## src/rtl/sound_square_channel.sv

```systemverilog
// rtl/sound_square_channel.sv - GBC square-wave voice with optional frequency sweep
// Decodes its own NRx0-NRx4 writes and runs an internal 512 Hz frame sequencer.
module sound_square_channel #(
  parameter logic [15:0] BASE_ADDR = 16'hFF10,
  parameter int          HAS_SWEEP = 1,
  parameter int          FS_DIV    = 64453,
  parameter int          FREQ_DIV  = 32
) (
  input  logic        I_CLK_33MHZ,
  input  logic        I_RESET,
  input  logic [15:0] I_IOREG_ADDR,
  input  logic [7:0]  I_IOREG_DATA,
  input  logic        I_IOREG_WE_L,
  output logic [3:0]  O_SAMPLE,
  output logic        O_ENABLED
);

  localparam int FS_W = (FS_DIV > 1) ? $clog2(FS_DIV) : 1;
  localparam int FD_W = (FREQ_DIV > 1) ? $clog2(FREQ_DIV) : 1;
  localparam logic [FS_W-1:0] FS_LAST = FS_W'(FS_DIV - 1);
  localparam logic [FS_W-1:0] FS_ONE  = FS_W'(1);
  localparam logic [FD_W-1:0] FD_LAST = FD_W'(FREQ_DIV - 1);
  localparam logic [FD_W-1:0] FD_ONE  = FD_W'(1);

  // Bit 11 of the result flags a sum above 2047 (overflow).
  function automatic logic [11:0] sweep_calc(input logic [10:0] f,
                                             input logic        negate,
                                             input logic [2:0]  shift);
    logic [11:0] base;
    logic [11:0] delta;
    base  = {1'b0, f};
    delta = base >> shift;
    return negate ? (base - delta) : (base + delta);
  endfunction

  logic [6:0]      nr0_q, nr0_d;
  logic [1:0]      duty_q, duty_d;
  logic [7:0]      nr2_q, nr2_d;
  logic [10:0]     freq_q, freq_d;
  logic            len_en_q, len_en_d;
  logic            enabled_q, enabled_d;
  logic [6:0]      length_ctr_q, length_ctr_d;
  logic [11:0]     freq_timer_q, freq_timer_d;
  logic [2:0]      duty_pos_q, duty_pos_d;
  logic [3:0]      volume_q, volume_d;
  logic [2:0]      env_timer_q, env_timer_d;
  logic [10:0]     shadow_q, shadow_d;
  logic [3:0]      sweep_timer_q, sweep_timer_d;
  logic            sweep_en_q, sweep_en_d;
  logic [FS_W-1:0] fs_cnt_q, fs_cnt_d;
  logic [FD_W-1:0] fd_cnt_q, fd_cnt_d;
  logic [2:0]      fs_step_q, fs_step_d;
  logic [3:0]      sample_q, sample_d;

  logic            fs_tick;
  logic            fd_tick;
  logic            wr_en;
  logic [2:0]      sweep_period;
  logic [3:0]      sweep_reload;
  logic [11:0]     sweep_new;
  logic [11:0]     sweep_chk;
  logic [11:0]     trig_chk;
  logic [7:0]      duty_pat;

  always_comb begin
    nr0_d         = nr0_q;
    duty_d        = duty_q;
    nr2_d         = nr2_q;
    freq_d        = freq_q;
    len_en_d      = len_en_q;
    enabled_d     = enabled_q;
    length_ctr_d  = length_ctr_q;
    freq_timer_d  = freq_timer_q;
    duty_pos_d    = duty_pos_q;
    volume_d      = volume_q;
    env_timer_d   = env_timer_q;
    shadow_d      = shadow_q;
    sweep_timer_d = sweep_timer_q;
    sweep_en_d    = sweep_en_q;
    trig_chk      = 12'd0;

    fs_tick   = (fs_cnt_q == FS_LAST);
    fd_tick   = (fd_cnt_q == FD_LAST);
    fs_cnt_d  = fs_tick ? '0 : (fs_cnt_q + FS_ONE);
    fd_cnt_d  = fd_tick ? '0 : (fd_cnt_q + FD_ONE);
    fs_step_d = fs_tick ? (fs_step_q + 3'd1) : fs_step_q;
    wr_en     = !I_IOREG_WE_L;

    sweep_period = nr0_q[6:4];
    sweep_reload = (sweep_period == 3'd0) ? 4'd8 : {1'b0, sweep_period};
    sweep_new    = sweep_calc(shadow_q, nr0_q[3], nr0_q[2:0]);
    sweep_chk    = sweep_calc(sweep_new[10:0], nr0_q[3], nr0_q[2:0]);

    if (fd_tick) begin
      if (freq_timer_q <= 12'd1) begin
        freq_timer_d = 12'd2048 - {1'b0, freq_q};
        duty_pos_d   = duty_pos_q + 3'd1;
      end else begin
        freq_timer_d = freq_timer_q - 12'd1;
      end
    end

    // Frame-sequencer actions see pre-write register values; writes below override.
    if (fs_tick) begin
      if (!fs_step_q[0] && len_en_q && (length_ctr_q != 7'd0)) begin
        length_ctr_d = length_ctr_q - 7'd1;
        if (length_ctr_q == 7'd1) enabled_d = 1'b0;
      end

      if ((HAS_SWEEP != 0) && (fs_step_q[1:0] == 2'b10)) begin
        if (sweep_timer_q <= 4'd1) begin
          sweep_timer_d = sweep_reload;
          if (sweep_en_q && (sweep_period != 3'd0)) begin
            if (sweep_new[11]) begin
              enabled_d = 1'b0;
            end else if (nr0_q[2:0] != 3'd0) begin
              shadow_d = sweep_new[10:0];
              freq_d   = sweep_new[10:0];
              if (sweep_chk[11]) enabled_d = 1'b0;
            end
          end
        end else begin
          sweep_timer_d = sweep_timer_q - 4'd1;
        end
      end

      if ((fs_step_q == 3'd7) && (nr2_q[2:0] != 3'd0)) begin
        if (env_timer_q <= 3'd1) begin
          env_timer_d = nr2_q[2:0];
          if (nr2_q[3] && (volume_q != 4'hF)) begin
            volume_d = volume_q + 4'd1;
          end else if (!nr2_q[3] && (volume_q != 4'h0)) begin
            volume_d = volume_q - 4'd1;
          end
        end else begin
          env_timer_d = env_timer_q - 3'd1;
        end
      end
    end

    if (wr_en) begin
      if ((HAS_SWEEP != 0) && (I_IOREG_ADDR == BASE_ADDR)) begin
        nr0_d = I_IOREG_DATA[6:0];
      end
      if (I_IOREG_ADDR == (BASE_ADDR + 16'd1)) begin
        duty_d       = I_IOREG_DATA[7:6];
        length_ctr_d = 7'd64 - {1'b0, I_IOREG_DATA[5:0]};
      end
      if (I_IOREG_ADDR == (BASE_ADDR + 16'd2)) begin
        nr2_d = I_IOREG_DATA;
        if (I_IOREG_DATA[7:3] == 5'd0) enabled_d = 1'b0;
      end
      if (I_IOREG_ADDR == (BASE_ADDR + 16'd3)) begin
        freq_d[7:0] = I_IOREG_DATA;
      end
      if (I_IOREG_ADDR == (BASE_ADDR + 16'd4)) begin
        freq_d[10:8] = I_IOREG_DATA[2:0];
        len_en_d     = I_IOREG_DATA[6];
        if (I_IOREG_DATA[7]) begin
          enabled_d = (nr2_q[7:3] != 5'd0);
          if (length_ctr_d == 7'd0) length_ctr_d = 7'd64;
          freq_timer_d = 12'd2048 - {1'b0, freq_d};
          volume_d     = nr2_q[7:4];
          env_timer_d  = nr2_q[2:0];
          if (HAS_SWEEP != 0) begin
            shadow_d      = freq_d;
            sweep_timer_d = sweep_reload;
            sweep_en_d    = (sweep_period != 3'd0) || (nr0_q[2:0] != 3'd0);
            trig_chk      = sweep_calc(freq_d, nr0_q[3], nr0_q[2:0]);
            if ((nr0_q[2:0] != 3'd0) && trig_chk[11]) enabled_d = 1'b0;
          end
        end
      end
    end

    case (duty_q)
      2'b00:   duty_pat = 8'b0000_0001;
      2'b01:   duty_pat = 8'b1000_0001;
      2'b10:   duty_pat = 8'b1000_0111;
      default: duty_pat = 8'b0111_1110;
    endcase
    sample_d = (enabled_q && duty_pat[duty_pos_q]) ? volume_q : 4'd0;
  end

  always_ff @(posedge I_CLK_33MHZ) begin
    if (I_RESET) begin
      nr0_q         <= '0;
      duty_q        <= '0;
      nr2_q         <= '0;
      freq_q        <= '0;
      len_en_q      <= 1'b0;
      enabled_q     <= 1'b0;
      length_ctr_q  <= '0;
      freq_timer_q  <= '0;
      duty_pos_q    <= '0;
      volume_q      <= '0;
      env_timer_q   <= '0;
      shadow_q      <= '0;
      sweep_timer_q <= '0;
      sweep_en_q    <= 1'b0;
      fs_cnt_q      <= '0;
      fd_cnt_q      <= '0;
      fs_step_q     <= '0;
      sample_q      <= '0;
    end else begin
      nr0_q         <= nr0_d;
      duty_q        <= duty_d;
      nr2_q         <= nr2_d;
      freq_q        <= freq_d;
      len_en_q      <= len_en_d;
      enabled_q     <= enabled_d;
      length_ctr_q  <= length_ctr_d;
      freq_timer_q  <= freq_timer_d;
      duty_pos_q    <= duty_pos_d;
      volume_q      <= volume_d;
      env_timer_q   <= env_timer_d;
      shadow_q      <= shadow_d;
      sweep_timer_q <= sweep_timer_d;
      sweep_en_q    <= sweep_en_d;
      fs_cnt_q      <= fs_cnt_d;
      fd_cnt_q      <= fd_cnt_d;
      fs_step_q     <= fs_step_d;
      sample_q      <= sample_d;
    end
  end

  assign O_SAMPLE  = sample_q;
  assign O_ENABLED = enabled_q;

endmodule
```

## config.mk

```make
export PLATFORM = asap7
export DESIGN_NAME = sound_square_channel
export DESIGN_NICKNAME = d
export VERILOG_FILES = /design/src/rtl/sound_square_channel.sv
export SDC_FILE = /design/constraint.sdc
export NUM_CORES = 1
export LEC_CHECK = 0
export BUFFER_PORTS_ARGS = -buffer_cell BUFx2_ASAP7_75t_R
export CORE_MARGIN = 1
export CORE_UTILIZATION = 35
export CORNER = TC
export CTS_CLUSTER_SIZE = 24
export DETAILED_ROUTE_END_ITERATION = 10
export GPL_TIMING_DRIVEN = 0
export SYNTH_ARGS = -nofsm -noshare
export SYNTH_HDL_FRONTEND = slang
export SYNTH_SLANG_ARGS = --single-unit
```

## constraint.sdc

```tcl
# times in ps, capacitances in fF
create_clock -name I_CLK_33MHZ -period 1710 [get_ports I_CLK_33MHZ]
set_input_delay 85.5 -clock I_CLK_33MHZ [delete_from_list [all_inputs] [get_ports I_CLK_33MHZ]]
set_output_delay 85.5 -clock I_CLK_33MHZ [all_outputs]
set_load 3 [all_outputs]
```

==> qor.csv, run 1 <==
metric,value,unit
reg-to-reg setup timing slack,624,ps
largest net degree at the start of global routing,16,
Reg2Reg Depth,29,
Max Clk Rate,0.921,GHz
"Top cell by count, worst path",BUFx2,
hold path depth,2,
Num CTS Buffers,9,
TritonCTS clock tree,done,
XOR/XNOR Fraction of Synth Area,7.64,%
Peak VDD IR,0.428,mV
IO Count,32,
Pre-Repair DR Iteration Count,4,
Worst Path Arrival,1140,ps
Final Cycle Share,63.5,%
worst clock skew,5.46,ps
WS Path Type,reg2reg,
hpwl dp,2970,um
CP Launch Type,flip-flop,
later-pin clock latency in the skew report,69,ps
Worst R2R Start,nr0_q[3],
Root Driver,BUFx4,
Setup TNS Final,0,ps
Adder-Cell Fraction of Synth Area,0.623,%
Mean Syn Cell Area,0.118,um^2
crit-path max cell delay,67,ps
largest area contributor in the netlist,DFFHQNx1,
die area,514,um^2
# rows,76,
Min-Delay Path Class,in2reg,
Vias,12200,
# DRC,0,
P_leak,172,nW
Synth Flop Type,DFFHQNx1,
Port Buffers,27,
final max-slew violation count,0,
Slew headroom,20.2,%
vias in the first global route,10700,
Worst Hold Endpoint,nr2_q[5],
WP data required,1765,ps
core area,423,um^2
H-tree depth,3,
max_cap viols,0,
status,"complete, no violations",
Util after Layout,37.3,%
min-delay src,I_IOREG_DATA[5],
area fraction in compound gates after synthesis,33.2,%
Crit. End Element,flip-flop,
total routed wirelength,3880,um
Initial Util,35.4,%
synth unique cells,48,
synthesized net count,1293,
cell with the most instances after synthesis,AO21x1,
mapped cell area,150,um^2
CP max stage cell,DFFHQNx1,
async set or reset register ratio after synthesis,0,%
PD cells,862,mW/mm^2
Synth top area share,20.1,%
Vias/cell,8.35,
"Hold Vio Cnt, Final",0,
"flops & latches, synth",103,
fill count,2099,
die height,22.7,um
Synth Instances,1264,
unrepaired setup endpoints after global routing,no,
"critical path fanouts, max",10,
clk buf depth,2,
sequential share of the synthesized area,20.1,%
gpl congestion,0.608,
Setup Buffers After CTS,0,
Area contributors post-synth,"DFFHQNx1 (20%), AO21x1 (6.5%), AND2x2 (5.9%)",
Simple-Gate Fraction of Synth Area,32.1,%
final net count,1331,
DRT iter0 DRCs,264,
Slew @ Worst Pin,255,ps
Routed Antenna Nets,0,
clock tree sinks,103,
CTS resizes,0,
worst reg2reg path endpoint,O_ENABLED,
"Warnings, synthesis",1,
first-pass GRT wire length,5820,um
antenna cells,0,
die extent in x,22.7,um
clk slew on worst S/H paths,29,ps
Tmin final,1086,ps
hold_buf cts,0,
Setup Viol. Count Final,0,
main combinational cell family by area after synthesis,compound AO/OA/AOI/OAI gates,
commonest cells in the netlist,"AO21x1 (112), DFFHQNx1 (103), AND2x2 (101)",
gr ovfl total,0,
Total GRT Usage,9.00,%
WL/cell,2.66,um
Layout area overhead,5.50,%
share of cells above drive strength 1,37.4,%
## worst max-delay path, delay by kind of cell (launching register included)
kind | cells | cell delay (ps)
AOI/OAI and AO/OA | 14 | 422
DFF | 1 | 67
buffers and inverters | 7 | 250
adders and majority gates | 2 | 88
xor gates and xnor gates | 1 | 27
and+or+nand+nor | 5 | 200
## cell type report
type	count	area (um^2)	area share, %
Sequential cell	103	30.0	19.0
Inverter	70	3.12	1.98
Clock buffer	14	1.76	1.12
Multi-Input combinational cell	1011	110	69.7
Buffer	80	6.49	4.11
Timing Repair Buffer	27	1.97	1.25
Tap cell	152	4.43	2.81
Clock inverter	1	0.0729	0.0462
## kinds of logic (layout without fill, tap and decap cells)
logic type | after synthesis | count (layout)
AND/OR/NAND/NOR | 520 | 520
AO/OA/AOI/OAI | 414 | 414
buffers and inverters | 150 | 192
flip-flops | 103 | 103
XOR/XNOR | 71 | 71
adder cells (fa/ha/maj) | 6 | 6
## worst max path at each step
stage | from | end | slack (ps) | cells past startpoint
2_1_floorplan | nr0_q[3] | O_ENABLED | 748 | 29
3_3_place_gp | nr0_q[3] | O_ENABLED | 630 | 29
3_5_place_dp | nr0_q[3] | O_ENABLED | 631 | 29
4_1_cts | nr0_q[3] | O_ENABLED | 630 | 29
5_1_grt | nr0_q[3] | O_ENABLED | 594 | 28
6_report | nr0_q[3] | O_ENABLED | 624 | 29
## through the flow
stage	worst slack [ps]	cells	hold WS, ps	power (mW)	cell area, um^2
after floorplan	748	1264	59.2	0.0930	150
after global placement	630	1443	63.3	0.0968	156
after detailed placement	631	1443	62.2	0.0969	156
after CTS	630	1458	57.8	0.137	158
after global routing	594	1458	55.0	0.140	158
final	624	1458	60.5	0.136	158
## report_power, final
part           switching (mW)  total, mW  internal (mW)
sequential           0.000877     0.0725         0.0716
clock                  0.0230     0.0422         0.0192
combinational          0.0108     0.0215         0.0106
## per-layer routing
metal / up-vias / wire length (um) / global-route usage [%]
M1: 4656 / - / -
M2: 6689 / 1590 / 22.1
M3: 766 / 1860 / 18.1
M4: 70 / 358 / 1.88
M5: 0 / 74 / 1.49
M6: 0 / 0 / 0
M7: - / 0 / 0
## flip-flops by register name, indices dropped and copies added (netlist names)
| name | cells |
|---|---|
| sweep_timer_q | 4 |
| duty_pos_q | 3 |
| duty_q | 2 |
| nr0_q | 7 |
| fd_cnt_q | 5 |
| env_timer_q | 3 |
| O_ENABLED | 1 |
| fs_cnt_q | 16 |
| O_SAMPLE | 4 |
| length_ctr_q | 7 |
| freq_q | 11 |
| fs_step_q | 3 |
| freq_timer_q | 12 |
| nr2_q | 8 |
| shadow_q | 11 |
| len_en_q | 1 |
| volume_q | 4 |
| sweep_en_q | 1 |
## placed cells by master, fill, tap and decap left out, types with 4 or more instances in the layout
cell	synthesis	layout
BUFx3	7	7
OA211x2	64	64
OAI22x1	6	6
OAI21x1	24	24
AND4x1	23	23
NAND2x1	97	97
NOR2x1	66	66
AO32x1	10	10
AOI211x1	21	21
OR5x1	9	9
OR2x2	39	39
AND2x2	101	101
NOR3x1	12	12
OR4x1	19	19
XOR2x2	27	27
BUFx4	0	9
OA21x2	50	50
OR3x1	55	55
AO222x2	5	5
AND5x1	12	12
XNOR2x2	41	41
OA31x2	9	9
INVx1	69	69
AO22x1	15	15
AOI22x1	24	24
AOI21x1	40	40
MAJx2	4	4
BUFx2	67	94
DFFHQNx1	103	103
AND3x1	81	81
OA22x2	7	7
AO31x2	5	5
AO221x1	9	9
AO21x1	112	112
BUFx6f	5	5
(Power assumes the default switching activity.)
==> run 2, diff against run 1 <==
clock period = 1090 ps   (was 1710 ps; I/O delays follow)
==> qor.csv, run 2 (synthesized netlist as in run 1, its figures left out) <==
metric,value,unit
status,"complete, no violations",
Vias/cell,8.43,
switch share,25.4,%
Int Pwr,159,uW
Slew headroom,17.5,%
WL/cell,2.66,um
clock tree sinks,103,
share of cells above drive strength 1,37.5,%
unrepaired setup endpoints after global routing,no,
"Buf+Inv Stages, Crit Path",6,
H-tree depth,3,
gr ovfl total,0,
worst clock skew,5.43,ps
Reg2Reg Depth,28,
# DRC,0,
min-delay src,I_IOREG_DATA[5],
Root Driver,BUFx4,
Num CTS Buffers,9,
CP max stage cell,DFFHQNx1,
Setup Viol. Count Final,0,
hpwl dp,2970,um
largest net degree at the start of global routing,16,
"Hold Vio Cnt, Final",0,
Slew @ Worst Pin,264,ps
final max-slew violation count,0,
reg-to-reg setup timing slack,39,ps
worst setup path startpoint,nr0_q[3],
Final Cycle Share,96.4,%
hold_buf cts,0,
Setup TNS Final,0,ps
Min-Delay Path Class,in2reg,
Clk pwr share,31.0,%
share of power burned in registers,53.3,%
Largest Register,fs_cnt_q,
hold path depth,2,
CP Launch Type,flip-flop,
worst reg2reg path endpoint,O_ENABLED,
"most common cell after layout, fill and taps aside",AO21x1,
Total GRT Usage,9.00,%
Worst Hold Endpoint,nr2_q[5],
final net count,1333,
Pre-Repair DR Iteration Count,4,
first-pass GRT wire length,5820,um
total routed wirelength,3880,um
max reg flops,16,
Vias,12300,
core area,423,um^2
Layout area overhead,5.64,%
P_leak,173,nW
Worst R2R Start,nr0_q[3],
combinational cell fraction of total power,15.7,%
WS Path Type,reg2reg,
Post-Place Cells,1443,
die extent in x,22.7,um
Net Sw Power,54.2,uW
"critical path fanouts, max",19,
Tmin final,1051,ps
IO Count,32,
Top Registers,"fs_cnt_q: 16 flops, freq_timer_q: 12 flops",
clk buf depth,2,
Finished Layout Cells,1460,
die height,22.7,um
Routed Antenna Nets,0,
max_cap viols,0,
TritonCTS clock tree,done,
clk slew on worst S/H paths,29,ps
PD cells,1350,mW/mm^2
most frequent cells in the layout,"AO21x1 (112), DFFHQNx1 (103), AND2x2 (101)",
vias in the first global route,10700,
crit-path max cell delay,67,ps
gpl congestion,0.608,
CP top delay family,compound AO/OA/AOI/OAI gates,
Port Buffers,27,
Peak VDD IR,0.670,mV
M4 Routed Length,360,um
Worst Path Arrival,1105,ps
WL M3,1850,um
later-pin clock latency in the skew report,69,ps
Initial Util,35.4,%
WP data required,1145,ps
DRT M2 WL,1600,um
antenna cells,0,
# rows,76,
Crit. End Element,flip-flop,
DRT iter0 DRCs,264,
die area,514,um^2
Max Clk Rate,0.951,GHz
run 2: changes by cell type in the layout (fill, tap and decap cells not counted), sizes merged:
cell | previous run | this run
BUF | 121 | 123
run 2: metrics by stage:
step | worst slack (ps) | hold slack [ps] | total power [mW] | util, % | cell area, um^2
global route | 6.22 | 24.0 | 0.219 | 37.4 | 158
global placement | 10.2 | 63.3 | 0.152 | 36.9 | 156
CTS | 10.2 | 26.8 | 0.214 | 37.3 | 158
floorplan | 128 | 59.2 | 0.146 | - | 150
finish | 39.0 | 29.0 | 0.213 | 37.4 | 158
detailed placement | 10.5 | 62.2 | 0.152 | 36.9 | 156
run 2: how the worst max path moves through the flow:
stage                 to  cells after the start
3_3_place_gp   O_ENABLED                     29
2_1_floorplan  O_ENABLED                     29
3_5_place_dp   O_ENABLED                     29
5_1_grt        O_ENABLED                     28
6_report       O_ENABLED                     28
4_1_cts        O_ENABLED                     29
run 2: routing by layer:
metal	vias to the layer above	share of wire (%)	track usage, %
M1	4660	-	-
M2	6830	41	22.1
M3	751	48	18.1
M4	63	9.3	1.88
M5	0	2.0	1.49
M6	0	0	0
M7	-	0	0
run 2: power by group through the flow:
stage	logic, mW	clock network, mW	registers (mW)
final	0.0336	0.0661	0.114
after global routing	0.0349	0.0708	0.114
after CTS	0.0335	0.0673	0.114
after detailed placement	0.0334	0	0.119
after global placement	0.0333	0	0.119
after floorplan	0.0274	0	0.118
run 2: what timing repair did:
item                       CTS  global route
setup endpoints to repair    0             1
resized for setup            0             1
setup buffers                0             3
run 2: final cells by class:
class,count,area [um^2]
Clock inverter,1,0.0729
Sequential cell,103,30.0
Multi-Input combinational cell,1011,110
Fill cell,2098,265
Timing Repair Buffer,30,2.23
Buffer,79,6.43
Inverter,70,3.12
Clock buffer,14,1.76
Tap cell,152,4.43
